File: src/rtl/scc_mem_pkg.sv
// scc_mem_pkg: shared FSM state encoding, requester IDs and default latency for the memory port arbiter.
package scc_mem_pkg;
    typedef enum logic [1:0] {IDLE, ISSUE, WAIT, RESP} state_t;
    localparam logic REQ_F = 1'b0;
    localparam logic REQ_D = 1'b1;
    localparam int MEM_LAT_DEF = 2;
endpackage

File: src/rtl/mem_port_arbiter_if.sv
// mem_port_arbiter_if: fetch port, data port and memory bus of the unified memory arbiter.
interface mem_port_arbiter_if #(parameter int AW = 32, parameter int DW = 32);
    logic          f_req;
    logic [AW-1:0] f_addr;
    logic          f_gnt;
    logic          f_rvalid;
    logic [DW-1:0] f_rdata;
    logic          d_req;
    logic          d_we;
    logic [AW-1:0] d_addr;
    logic [DW-1:0] d_wdata;
    logic          d_gnt;
    logic          d_rvalid;
    logic [DW-1:0] d_rdata;
    logic          mem_en;
    logic          mem_we;
    logic [AW-1:0] mem_addr;
    logic [DW-1:0] mem_wdata;
    logic [DW-1:0] mem_rdata;
    logic          stall_if;
    modport master (
        output f_req, f_addr, d_req, d_we, d_addr, d_wdata, mem_rdata,
        input  f_gnt, f_rvalid, f_rdata, d_gnt, d_rvalid, d_rdata,
        input  mem_en, mem_we, mem_addr, mem_wdata, stall_if
    );
    modport slave (
        input  f_req, f_addr, d_req, d_we, d_addr, d_wdata, mem_rdata,
        output f_gnt, f_rvalid, f_rdata, d_gnt, d_rvalid, d_rdata,
        output mem_en, mem_we, mem_addr, mem_wdata, stall_if
    );
endinterface

File: src/rtl/arb_prio_streak.sv
// arb_prio_streak: data-priority winner select with a saturating D streak that lets a waiting fetch through.
module arb_prio_streak
    import scc_mem_pkg::*;
#(
    parameter int MAX_D_STREAK = 4
) (
    input  logic clk,
    input  logic reset,
    input  logic f_req,
    input  logic d_req,
    input  logic take,
    output logic winner
);
    logic [3:0] d_streak;
    logic       at_max;

    always_comb begin
        at_max = d_streak == 4'(MAX_D_STREAK);
        winner = (d_req && !(f_req && at_max)) ? REQ_D : REQ_F;
    end

    // Only D wins taken against a pending fetch extend the streak.
    always_ff @(posedge clk or posedge reset)
        if (reset)
            d_streak <= '0;
        else if (take)
            d_streak <= (winner == REQ_D && f_req) ? (at_max ? d_streak : d_streak + 4'd1) : '0;
endmodule

File: src/rtl/mem_port_arbiter.sv
// mem_port_arbiter: shares one memory port between fetch and load/store, one access outstanding.
// Define MEM_ARB_STATS_EN to add saturating grant and conflict counters.
module mem_port_arbiter
    import scc_mem_pkg::*;
#(
    parameter int MEM_LAT      = MEM_LAT_DEF,
    parameter int MAX_D_STREAK = 4,
    parameter int AW           = 32,
    parameter int DW           = 32
) (
    input  logic clk,
    input  logic reset,
    mem_port_arbiter_if.slave bus
`ifdef MEM_ARB_STATS_EN
    ,
    output logic [15:0] stat_f_grants,
    output logic [15:0] stat_d_grants,
    output logic [15:0] stat_conflicts
`endif
);
    localparam logic [AW-1:0] WORD_MASK = ~AW'(3);

    state_t        state, state_nx;
    logic          win, win_nx, take, issue, resp, we_q;
    logic [AW-1:0] addr_q;
    logic [DW-1:0] wdata_q;
    logic [3:0]    lat_cnt;

    assign take = state == IDLE && (bus.f_req || bus.d_req);

    arb_prio_streak #(.MAX_D_STREAK(MAX_D_STREAK)) u_arb (
        .clk    (clk),
        .reset  (reset),
        .f_req  (bus.f_req),
        .d_req  (bus.d_req),
        .take   (take),
        .winner (win_nx)
    );

    always_ff @(posedge clk or posedge reset)
        if (reset)
            state <= IDLE;
        else
            state <= state_nx;

    always_ff @(posedge clk or posedge reset)
        if (reset) begin
            win     <= REQ_F;
            we_q    <= 1'b0;
            addr_q  <= '0;
            wdata_q <= '0;
            lat_cnt <= '0;
        end else begin
            if (take) begin
                win     <= win_nx;
                we_q    <= win_nx == REQ_D && bus.d_we;
                addr_q  <= (win_nx == REQ_D ? bus.d_addr : bus.f_addr) & WORD_MASK;
                wdata_q <= win_nx == REQ_D ? bus.d_wdata : '0;
            end
            if (state == ISSUE)
                lat_cnt <= 4'(MEM_LAT - 1);
            else if (state == WAIT)
                lat_cnt <= lat_cnt - 4'd1;
        end

    // WAIT is left on the cycle lat_cnt steps from 1 to 0, so RESP lands MEM_LAT cycles after ISSUE.
    always_comb begin
        state_nx      = state == IDLE  ? (take ? ISSUE : IDLE) :
                        state == ISSUE ? (MEM_LAT == 1 ? RESP : WAIT) :
                        state == WAIT  ? (lat_cnt == 4'd1 ? RESP : WAIT) : IDLE;
        issue         = state == ISSUE;
        resp          = state == RESP;
        bus.f_gnt     = issue && win == REQ_F;
        bus.d_gnt     = issue && win == REQ_D;
        bus.mem_en    = issue;
        bus.mem_we    = issue && we_q;
        bus.mem_addr  = issue ? addr_q : '0;
        bus.mem_wdata = issue ? wdata_q : '0;
        bus.f_rvalid  = resp && win == REQ_F;
        bus.d_rvalid  = resp && win == REQ_D;
        bus.f_rdata   = bus.f_rvalid ? bus.mem_rdata : '0;
        bus.d_rdata   = (bus.d_rvalid && !we_q) ? bus.mem_rdata : '0;
        bus.stall_if  = bus.f_req && !bus.f_gnt;
    end

`ifdef MEM_ARB_STATS_EN
    always_ff @(posedge clk or posedge reset)
        if (reset) begin
            stat_f_grants  <= '0;
            stat_d_grants  <= '0;
            stat_conflicts <= '0;
        end else begin
            if (bus.f_gnt && stat_f_grants != 16'hFFFF)
                stat_f_grants <= stat_f_grants + 16'd1;
            if (bus.d_gnt && stat_d_grants != 16'hFFFF)
                stat_d_grants <= stat_d_grants + 16'd1;
            if (state == IDLE && bus.f_req && bus.d_req && stat_conflicts != 16'hFFFF)
                stat_conflicts <= stat_conflicts + 16'd1;
        end
`endif
endmodule
File: src/flat_wrapper.sv
// flat-port wrapper written by rule: the top's interface ports become plain ports
module mem_port_arbiter_flat import scc_mem_pkg::*;
#(
    parameter int MEM_LAT      = MEM_LAT_DEF,
    parameter int MAX_D_STREAK = 4,
    parameter int AW           = 32,
    parameter int DW           = 32
)
  (clk, reset, bus_f_req, bus_f_addr, bus_d_req, bus_d_we, bus_d_addr, bus_d_wdata, bus_mem_rdata, bus_f_gnt, bus_f_rvalid, bus_f_rdata, bus_d_gnt, bus_d_rvalid, bus_d_rdata, bus_mem_en, bus_mem_we, bus_mem_addr, bus_mem_wdata, bus_stall_if);
  mem_port_arbiter_if #(.AW(AW), .DW(DW)) bus_i ();
  input  logic clk;
  input  logic reset;
  input wire logic [$bits(bus_i.f_req)-1:0] bus_f_req;
  input wire logic [$bits(bus_i.f_addr)-1:0] bus_f_addr;
  input wire logic [$bits(bus_i.d_req)-1:0] bus_d_req;
  input wire logic [$bits(bus_i.d_we)-1:0] bus_d_we;
  input wire logic [$bits(bus_i.d_addr)-1:0] bus_d_addr;
  input wire logic [$bits(bus_i.d_wdata)-1:0] bus_d_wdata;
  input wire logic [$bits(bus_i.mem_rdata)-1:0] bus_mem_rdata;
  output wire logic [$bits(bus_i.f_gnt)-1:0] bus_f_gnt;
  output wire logic [$bits(bus_i.f_rvalid)-1:0] bus_f_rvalid;
  output wire logic [$bits(bus_i.f_rdata)-1:0] bus_f_rdata;
  output wire logic [$bits(bus_i.d_gnt)-1:0] bus_d_gnt;
  output wire logic [$bits(bus_i.d_rvalid)-1:0] bus_d_rvalid;
  output wire logic [$bits(bus_i.d_rdata)-1:0] bus_d_rdata;
  output wire logic [$bits(bus_i.mem_en)-1:0] bus_mem_en;
  output wire logic [$bits(bus_i.mem_we)-1:0] bus_mem_we;
  output wire logic [$bits(bus_i.mem_addr)-1:0] bus_mem_addr;
  output wire logic [$bits(bus_i.mem_wdata)-1:0] bus_mem_wdata;
  output wire logic [$bits(bus_i.stall_if)-1:0] bus_stall_if;
  assign bus_i.f_req = bus_f_req;
  assign bus_i.f_addr = bus_f_addr;
  assign bus_i.d_req = bus_d_req;
  assign bus_i.d_we = bus_d_we;
  assign bus_i.d_addr = bus_d_addr;
  assign bus_i.d_wdata = bus_d_wdata;
  assign bus_i.mem_rdata = bus_mem_rdata;
  assign bus_f_gnt = bus_i.f_gnt;
  assign bus_f_rvalid = bus_i.f_rvalid;
  assign bus_f_rdata = bus_i.f_rdata;
  assign bus_d_gnt = bus_i.d_gnt;
  assign bus_d_rvalid = bus_i.d_rvalid;
  assign bus_d_rdata = bus_i.d_rdata;
  assign bus_mem_en = bus_i.mem_en;
  assign bus_mem_we = bus_i.mem_we;
  assign bus_mem_addr = bus_i.mem_addr;
  assign bus_mem_wdata = bus_i.mem_wdata;
  assign bus_stall_if = bus_i.stall_if;
  mem_port_arbiter #(.MEM_LAT(MEM_LAT), .MAX_D_STREAK(MAX_D_STREAK), .AW(AW), .DW(DW)) u_core (.clk(clk), .reset(reset), .bus(bus_i));
endmodule
File: config.mk
export PLATFORM = ihp-sg13g2
export DESIGN_NAME = mem_port_arbiter_flat
export DESIGN_NICKNAME = d
export VERILOG_FILES = /design/src/rtl/scc_mem_pkg.sv /design/src/rtl/mem_port_arbiter_if.sv /design/src/rtl/arb_prio_streak.sv /design/src/rtl/mem_port_arbiter.sv /design/src/flat_wrapper.sv
export SDC_FILE = /design/constraint.sdc
export NUM_CORES = 1
export LEC_CHECK = 0
export BUFFER_PORTS_ARGS = -buffer_cell sg13g2_buf_2
export CORE_ASPECT_RATIO = 1.1
export CORE_MARGIN = 18
export CORE_UTILIZATION = 47
export CTS_CLUSTER_DIAMETER = 60
export DETAILED_ROUTE_END_ITERATION = 7
export PLACE_DENSITY = 0.86
export SYNTH_ARGS = -nofsm -noshare
export SYNTH_HDL_FRONTEND = slang
export SYNTH_HIERARCHICAL = 1
export SYNTH_SLANG_ARGS = --single-unit
File: constraint.sdc
create_clock -name clk -period 2.3 [get_ports clk]
set_clock_uncertainty 0.05 [all_clocks]
set_input_delay 0.46 -clock clk [delete_from_list [all_inputs] [get_ports clk]]
set_output_delay 0.46 -clock clk [all_outputs]
set_load 0.005 [all_outputs]
==> results of run 1 <==
[report_power, final]
group          switching [mW]  internal [mW]  total [mW]
Clock                   0.339          0.531       0.870
Sequential              0.226           2.52        2.74
Combinational           0.711           1.03        1.74
Total                    1.28           4.08        5.35
[metal layers]
metal | share of wire [%] | track usage, % | up-vias
Metal5 | 0.17 | 0.06391 | -
Metal3 | 48 | 16.84 | 45
Metal2 | 51 | 24.83 | 1821
Metal4 | 0.89 | 0.03422 | 2
Metal1 | - | - | 2077
[layout make-up]
type	count	area [µm²]
clock buffers	17	391.9
clock inverters	6	32.66
fillers	795	5538
inverters	5	27.22
multi-input cells	313	3734
flip-flops and latches	74	3625
tie cells	2	14.52
repair buffers	319	2830
[state kept, by name, summed over array words and instances, names as in the netlist]
name	flops
u_core/wdata_q	32
u_core/state	2
u_core/win	1
u_core/we_q	1
u_core/addr_q	30
u_core/u_arb/d_streak	4
u_core/lat_cnt	4
[worst max-delay path, cell delays in order, from the launching register on]
cell and delay [ns]:
dfrbpq_1 0.26, nor2b_1 0.37, buf_1 0.24, buf_1 0.18, and2_1 0.13, buf_2 0.08
[cell families (layout without fill, tap and decap cells)]
| family | after synthesis | count (layout) |
|---|---|---|
| buffers and inverters | 39 | 347 |
| AOI/OAI and AO/OA | 12 | 12 |
| DFF | 74 | 74 |
| and+or+nand+nor | 206 | 206 |
| other | 1 | 2 |
| muxes | 95 | 95 |
[synthesized netlist by cell type]
cell	n
a21o_1	4
a21oi_1	4
and2_1	162
and3_1	1
buf_1	9
buf_2	14
buf_4	2
buf_8	9
dfrbpq_1	74
inv_1	5
mux2_1	95
nand2_1	2
nand2b_1	9
nand3_1	7
nand3b_1	1
nand4_1	1
nor2_1	5
nor2_2	1
nor2b_1	6
nor3_1	4
nor3_2	1
nor4_1	3
o21ai_1	4
or2_1	1
or3_1	2
tielo	1
[final timing paths]
check | startpoint | endpoint | depth (start not counted)
worst max register to register | u_core/u_arb/d_streak[2]$_DFFE_PP0P_ | u_core/wdata_q[5]$_DFFE_PP0P_ | 7
min in group asynchronous | reset | u_core/u_arb/d_streak[3]$_DFFE_PP0P_ | 2
max in group asynchronous | reset | u_core/wdata_q[4]$_DFFE_PP0P_ | 5
worst min-delay path | u_core/wdata_q[31]$_DFFE_PP0P_ | u_core/wdata_q[31]$_DFFE_PP0P_ | 1
worst max-delay path | u_core/state[0]$_DFF_PP0_ | bus_mem_addr[29] | 5
worst min register to register | u_core/wdata_q[31]$_DFFE_PP0P_ | u_core/wdata_q[31]$_DFFE_PP0P_ | 1
[placed cells by master (no fill, tap or decap)]
cell type	Yosys	final
a21o_1	4	4
a21oi_1	4	4
and2_1	162	162
and3_1	1	1
buf_1	9	51
buf_2	14	266
buf_4	2	1
buf_8	9	18
dfrbpq_1	74	74
inv_1	5	11
mux2_1	95	95
nand2_1	2	2
nand2b_1	9	9
nand3_1	7	7
nand3b_1	1	1
nand4_1	1	1
nor2_1	5	5
nor2_2	1	1
nor2b_1	6	6
nor3_1	4	4
nor3_2	1	1
nor4_1	3	3
o21ai_1	4	4
or2_1	1	1
or3_1	2	2
tielo	1	2
==> flow_summary.yaml, run 1 <==
detailed_routing:
  wirelength_um: 20890
  first_iter_violations: 187
  vias: 3945
  wl_per_cell_um: 28.38
  metal3_length_um: 9980
  wl_metal2_um: 10680
  drc: 0
  ant_nets: 0
  metal4_wirelength_um: 186
  dr.pass1.iters: 4
  viasPerCell: 5.360
cts:
  cts_tree: "built"
  insertion_delay_ns: 0.32
  cts_buffer_depth: 2
  htree_levels: 4
  postCtsSetupBuffers: 0
  cts_resized: 0
  numCtsBuffers: 17
  clock_sinks: 74
  clkTransAtPathRegs_ns: 0.03
  cts_hold_buf: 0
  root_buffer: "buf_4"
synth:
  synth_xor_area_share_pct: 0
  ys_seq_area_share_pct: 46.31
  synthSimpleGateAreaFrac_pct: 24.11
  synth_area_mm2: 0.007827
  synth_compound_area_share_pct: 1.576
  yosysWarnings: 5
  ys_ff_latch: 74
  synth.area.top_cells: "dfrbpq_1 46%, mux2_1 22%, and2_1 19%"
  syn_avg_cell_area_um2: 18.33
  synth_mux_area_share_pct: 22.02
  synthCells: 427
  synth_comb_area_leader: "simple AND/OR/NAND/NOR gates"
  synth_top_area_cell: "dfrbpq_1"
  synth_top_area_share_pct: 46.31
  yosys.cell_types.count: 26
final_layout:
  final-instance-count-excl-fill: 736
  area_growth_pct: 36.14
  final_layout_size_suffix_gt1_share_pct: 38.99
  diodes: 0
  final_area_mm2: 0.01066
  fin_util_pct: 65.80
  nets: 865
critical_path:
  critPathCaptureType: "output pin"
  critPathKind: "flip-flop to output pin"
  worstPathArrival_ns: 1.58
  r2r_slack_ns: 0.74
  cp-start-kind: "flip-flop"
  cp_max_fo: 8
  required_ns: 1.79
die:
  rows: 35
  core_area_mm2: 0.01619
  fp.dieW_um: 159.0
  die_area_mm2: 0.02725
  floorplan.initialDensity_pct: 48.34
  n_tap_cell: 0
  die_h_um: 171.4
  io_pins: 268
timing:
  rsz0062_at_grt: "no"
  hold_viol: 0
  final.period_utilization_pct: 90.85
  setup_viol: 0
  fin_ws_ns: 0.2104
  drv_slew: 0
  worst_pin_slew_ns: 0.4037
  drv_fanout: 1
  finalSetupTns_ns: 0
  relSlewSlack_pct: 83.90
  fmax_mhz: 478.6
  fin_crit_ns: 2.090
  hold_ws_ns: 0.2658
power_and_ir_drop:
  leakagePower_nw: 430.3
  ir_drop_uv: 5816
  total_power_mw: 5.353
  p_per_area_mw_per_mm2: 502.3
place:
  port_buffers: 261
  place_area_mm2: 0.01023
  routabilityCongestion: 0.6447
  placed_cells: 713
  hpwl_um: 17720
  post-place-ws_ns: 0.5275
global_route:
  grt-ovfl-total: 0
  grt_pass1_vias: 4205
  grt_pass1_wl_um: 31030
  grt_start_max_net_pins: 17
  grt_antenna_before_repair: 0
  track_usage_pct: 10.18
outcome:
  status: "complete, but fails checks"
  failed_checks: "fanout limit"
run:
  cap_violations: 0
worst_hold_path:
  worst_hold_path_type: "flip-flop to flip-flop"
Note: power is estimated with default switching activity, not from simulation.
==> inputs of run 2 (changes only) <==
- ABC_CLOCK_PERIOD_IN_PS: default -> 2300
- CORE_UTILIZATION: 47 -> 48
- SYNTH_HIERARCHICAL: 1 -> default
==> flow_summary.yaml, run 2 <==
cts:
  insertion_delay_ns: 0.33
  cts_tree: "built"
  clkTransAtPathRegs_ns: 0.03
  clock_sinks: 74
  htree_levels: 4
  postCtsSetupBuffers: 0
  cts_hold_buf: 0
  root_buffer: "buf_4"
  numCtsBuffers: 17
  cts_resized: 0
  cts_buffer_depth: 2
synth:
  ys_seq_area_share_pct: 44.06
  yosysWarnings: 1
  ys_top_cells_by_count: "161 x and2_1, 74 x dfrbpq_1, 74 x o21ai_1"
  synth.area.top_cells: "dfrbpq_1 44%, and2_1 18%, o21ai_1 8.2%"
  synth_top_area_cell: "dfrbpq_1"
  ys_ff_latch: 74
  synth_area_mm2: 0.008228
  yosys.cell_types.count: 29
  synth.most_common_cell: "and2_1"
  ys.flop_type: "dfrbpq_1"
  synthCells: 565
  synth_top_area_share_pct: 44.06
  syn_avg_cell_area_um2: 14.56
critical_path:
  cp_max_fo: 8
  critPathCaptureType: "output pin"
  max_stage_delay_ns: 0.34
  path_buf_inv: 4
  critPathKind: "flip-flop to output pin"
  required_ns: 1.79
  crit_chain: "nor2b_1 > buf_2 > buf_8 > buf_2 > and2_1 > buf_2"
  r2r_slack_ns: 0.79
  worstPathArrival_ns: 1.49
  cp_top_family: "buffers and inverters"
  cpMostUsedCell: "buf_2"
  crit_slowest_cell: "nor2b_1"
  cp-start-kind: "flip-flop"
power_and_ir_drop:
  seqPwrFrac_pct: 51.9
  ir_drop_uv: 7833
  p_int_mw: 3.851
  switching_power_mw: 1.394
  leakagePower_nw: 458.8
  comb_power_share_pct: 31.9
  switching_share_pct: 26.58
  clkPwrFrac_pct: 16.3
  p_per_area_mw_per_mm2: 487.0
timing:
  drv_slew: 0
  relSlewSlack_pct: 84.17
  rsz0062_at_grt: "no"
  fmax_mhz: 500.6
  fin_crit_ns: 1.998
  drv_fanout: 1
  finalSetupTns_ns: 0
  worst_pin_slew_ns: 0.3969
  setup_viol: 0
  hold_viol: 0
  hold_ws_ns: 0.2323
  final.period_utilization_pct: 86.86
run:
  cap_violations: 0
global_route:
  track_usage_pct: 9.842
  grt_pass1_vias: 4562
  grt_start_max_net_pins: 17
  grt_antenna_before_repair: 0
  grt_pass1_wl_um: 31360
  grt-ovfl-total: 0
final_layout:
  largest_register: "u_core.wdata_q"
  nets: 1004
  largestRegisters: "u_core.wdata_q (32), u_core.addr_q (30)"
  fin_util_pct: 63.66
  final_layout_size_suffix_gt1_share_pct: 33.14
  diodes: 0
  final_area_mm2: 0.01077
  largest_reg_flops: 32
  area_growth_pct: 30.89
  final_common_cell: "buf_2"
  final_cell_mix: "267 x buf_2, 161 x and2_1, 74 x o21ai_1, 74 x dfrbpq_1, 73 x inv_1"
detailed_routing:
  vias: 4569
  viasPerCell: 5.222
  drc: 0
  wl_per_cell_um: 23.78
  wirelength_um: 20810
  dr.pass1.iters: 4
  ant_nets: 0
  first_iter_violations: 287
die:
  rows: 36
  fp.dieW_um: 160.8
  core_area_mm2: 0.01692
  floorplan.initialDensity_pct: 48.64
  io_pins: 268
  n_tap_cell: 0
  die_area_mm2: 0.02788
  die_h_um: 173.3
place:
  routabilityCongestion: 0.5540
  port_buffers: 261
  place_area_mm2: 0.01035
  hpwl_um: 17650
outcome:
  status: "complete, but fails checks"
  failed_checks: "fanout limit"
worst_hold_path:
  worst_hold_path_type: "flip-flop to flip-flop"
-- run 2: logic make-up after synthesis --
kind of cell	synth area share, %
compound gates	16.06
buf+inv	14.60
flops	44.06
other cells	0.08822
simple gates	25.19
-- run 2: worst paths after layout --
check | from | endpoint | cells past startpoint
worst min-delay path | u_core.wdata_q[7]$_DFFE_PP0P_ | u_core.wdata_q[7]$_DFFE_PP0P_ | 2
worst min register to register | u_core.wdata_q[7]$_DFFE_PP0P_ | u_core.wdata_q[7]$_DFFE_PP0P_ | 2
max in group asynchronous | reset | u_core.addr_q[25]$_DFFE_PP0P_ | 4
worst max-delay path | u_core.state[0]$_DFF_PP0_ | bus_mem_addr[9] | 6
min in group asynchronous | reset | u_core.lat_cnt[3]$_DFFE_PP0P_ | 2
worst max register to register | u_core.u_arb.d_streak[0]$_DFFE_PP0P_ | u_core.wdata_q[1]$_DFFE_PP0P_ | 6
-- run 2: worst reg2reg max path, delay by kind of cell, from the launching register on --
kind | cells | stage delay [ns]
AND/OR/NAND/NOR | 3 | 0.65
buffers and inverters | 2 | 0.33
flip-flops | 1 | 0.24
AO/OA/AOI/OAI | 1 | 0.12
-- run 2: cell type report --
class	instances	area [µm²]
repair buffers	336	2939
inverters	68	372.0
clock buffers	17	391.9
flip-flops and latches	74	3625
fillers	911	6147
multi-input cells	372	3395
tie cells	2	14.52
clock inverters	6	32.66
-- run 2: metrics by stage --
| stage | setup slack [ns] | std cells | power [mW] |
|---|---|---|---|
| after floorplan | 0.2943 | 566 | 3.867 |
| after global placement | 0.5974 | 852 | 4.361 |
| after detailed placement | 0.5477 | 852 | 4.411 |
| after CTS | 0.2420 | 875 | 5.281 |
| after global routing | 0.1168 | 875 | 5.558 |
| final | 0.3022 | 875 | 5.246 |
-- run 2: per-layer routing --
layer	part of all wire [%]	GRT usage [%]	vias to the layer above	wire length [µm]
Metal5	0	0	-	0
Metal4	1.8	0	0	368
Metal2	58	26.84	2025	12110
Metal1	-	-	2466	-
Metal3	40	14.03	78	8330
-- run 2: power by group through the flow --
stage / combinational (mW) / sequential (mW) / clock, mW
2_1_floorplan: 1.21 / 2.66 / 0
3_3_place_gp: 1.63 / 2.73 / 0
3_5_place_dp: 1.67 / 2.74 / 0
4_1_cts: 1.68 / 2.72 / 0.877
5_1_grt: 1.86 / 2.77 / 0.928
6_report: 1.67 / 2.72 / 0.855
==> inputs of run 3 (changes only) <==
--- a/config.mk
+++ b/config.mk
@@ -7,2 +7,3 @@
 export LEC_CHECK = 0
+export ABC_AREA = 1
 export ABC_CLOCK_PERIOD_IN_PS = 2300
@@ -15,2 +16,3 @@
 export PLACE_DENSITY = 0.86
+export RECOVER_POWER = 25
 export SYNTH_ARGS = -nofsm -noshare
==> constraint.sdc (replaced) <==
create_clock -name clk -period 2.3 [get_ports clk]
set_clock_uncertainty 0.05 [all_clocks]
set_input_delay 0.115 -clock clk [delete_from_list [all_inputs] [get_ports clk]]
set_output_delay 0.115 -clock clk [all_outputs]
set_load 0.005 [all_outputs]
==> flow_summary.yaml, run 3 <==
detailed_routing:
  wl_per_cell_um: 23.36
  drc: 0
  wirelength_um: 23750
  ant_nets: 0
  vias: 5264
  first_iter_violations: 339
  dr.pass1.iters: 4
  viasPerCell: 5.176
timing:
  drv_slew: 0
  drv_fanout: 1
  fin_ws_ns: 0.6146
  setup_viol: 0
  hold_viol: 0
  relSlewSlack_pct: 89.48
  fin_crit_ns: 1.685
  rsz0062_at_grt: "no"
  finalSetupTns_ns: 0
  worst_pin_slew_ns: 0.2638
  fmax_mhz: 593.3
  final.period_utilization_pct: 73.28
  hold_ws_ns: 0.01619
cts:
  insertion_delay_ns: 0.33
  htree_levels: 4
  numCtsBuffers: 17
  root_buffer: "buf_4"
  clkTransAtPathRegs_ns: 0.03
  clock_sinks: 74
  cts_buffer_depth: 2
  postCtsSetupBuffers: 0
  cts_hold_buf: 62
  cts_tree: "built"
  cts_resized: 0
place:
  place_area_mm2: 0.01049
  post-place-ws_ns: 0.6929
  routabilityCongestion: 0.6211
  port_buffers: 261
  placed_cells: 932
  hpwl_um: 18090
final_layout:
  fin_util_pct: 72.78
  final-instance-count-excl-fill: 1017
  final_area_mm2: 0.01192
  largest_reg_flops: 32
  final_common_cell: "buf_2"
  fill_cells: 777
  largest_register: "u_core.wdata_q"
  final-seq-area_mm2: 0.003625
  multiInputGateArea_mm2: 0.003241
  largestRegisters: "u_core.wdata_q (32), u_core.addr_q (30)"
  diodes: 0
  final_layout_size_suffix_gt1_share_pct: 30.88
  nets: 1146
  area_growth_pct: 46.40
  final_cell_mix: "260 x buf_2, 144 x inv_1, 112 x nor2_1, 99 x nand2_1, 74 x dfrbpq_1"
global_route:
  grt_antenna_before_repair: 0
  grt_pass1_wl_um: 35400
  grt_start_max_net_pins: 17
  track_usage_pct: 11.43
  grt-ovfl-total: 0
  grt_pass1_vias: 5055
die:
  fp.dieW_um: 160.2
  io_pins: 268
  core_area_mm2: 0.01638
  floorplan.initialDensity_pct: 49.71
  die_area_mm2: 0.02765
  n_tap_cell: 0
  rows: 35
  die_h_um: 172.6
critical_path:
  startpoint: "u_core.state[0]$_DFF_PP0_"
  max_stage_delay_ns: 0.21
  critPathKind: "flip-flop to output pin"
  cpMostUsedCell: "buf_1"
  cp_top_family: "buffers and inverters"
  required_ns: 2.13
  worstReg2RegStart: "u_core.state[1]$_DFF_PP0_"
  path_buf_inv: 6
  critPathCaptureType: "output pin"
  cp-start-kind: "flip-flop"
  worstPathArrival_ns: 1.52
  cp_max_fo: 8
  crit_slowest_cell: "dfrbpq_1"
  crit_chain: "inv_1 > nor2_1 > inv_2 > buf_1 > buf_1 > buf_1 > nor2_1 > buf_2"
power_and_ir_drop:
  total_power_mw: 5.337
  ir_drop_uv: 7464
  p_per_area_mw_per_mm2: 447.6
  leakagePower_nw: 369.2
synth:
  ys_ff_latch: 74
  yosys.cell_types.count: 23
  ys_top_cells_by_count: "138 x inv_1, 112 x nor2_1, 99 x nand2_1"
  syn_avg_cell_area_um2: 12.59
  synth_top_area_cell: "dfrbpq_1"
  synth_area_mm2: 0.008145
  synth.area.top_cells: "dfrbpq_1 45%, nor2_1 10%, inv_1 9.2%"
  ys.flop_type: "dfrbpq_1"
  ys_seq_area_share_pct: 44.51
  synth_top_area_share_pct: 44.51
  yosysWarnings: 1
  synthCells: 647
  synth.most_common_cell: "inv_1"
worst_hold_path:
  hp-start: "bus_d_addr[7]"
  worst_hold_path_type: "input pin to flip-flop"
outcome:
  failed_checks: "fanout limit"
  status: "complete, but fails checks"
run:
  cap_violations: 0
-- run 3: cell types whose count changed in the layout (fill, tap and decap cells not counted), sizes merged, moves of 3 or more --
cell	delta
nand2	+91
o21ai	-36
nor2b	+26
a22oi	-31
or2	-3
nor4	-4
a21oi	-31
and2	-161
inv	+73
nor2	+104
buf	-11
dlygate4sd3	+62
nand3	+62
-- run 3: tightest hold or removal path: cells and delay by family --
| kind | cells | cell delay [ns] |
|---|---|---|
| buffers and inverters | 2 | 0.09 |
| and+or+nand+nor | 3 | 0.16 |
-- run 3: layer usage --
layer | wire length (µm) | track usage, %
Metal5 | 0 | 0
Metal4 | 1404 | 0.6303
Metal3 | 9664 | 16.20
Metal2 | 12680 | 31.11
-- run 3: worst paths after layout --
check,slack [ns],end,cells after the start
setup / recovery,0.61,bus_mem_wdata[23],8
hold / removal,0.02,u_core.addr_q[7]$_DFFE_PP0P_,5
setup reg to reg,0.74,u_core.wdata_q[7]$_DFFE_PP0P_,6
hold reg to reg,0.24,u_core.addr_q[30]$_DFFE_PP0P_,2
max in group asynchronous,1.43,u_core.wdata_q[0]$_DFFE_PP0P_,5
min in group asynchronous,0.06,u_core.wdata_q[2]$_DFFE_PP0P_,2
-- run 3: cell families (layout without fill, tap and decap cells) --
group,Yosys count,count (layout),synth area share (%)
and+or+nand+nor,346,346,34.66
buffers and inverters,182,551,15.62
DFF,74,74,44.51
AOI/OAI and AO/OA,42,42,4.767
xor gates and xnor gates,2,2,0.3564
other,1,2,0.08911
-- run 3: cell type report --
cell class	instances	share of cell area, %
Clock buffer	17	3.287
Sequential cell	74	30.40
Multi-Input combinational cell	390	27.18
Timing Repair Buffer	387	32.23
Clock inverter	6	0.2739
Inverter	141	6.512
Tie cell	2	0.1217
-- run 3: where the power goes --
| part | switching (mW) | internal, mW |
|---|---|---|
| registers | 0.152 | 2.54 |
| logic | 0.971 | 0.801 |
| clock network | 0.337 | 0.531 |
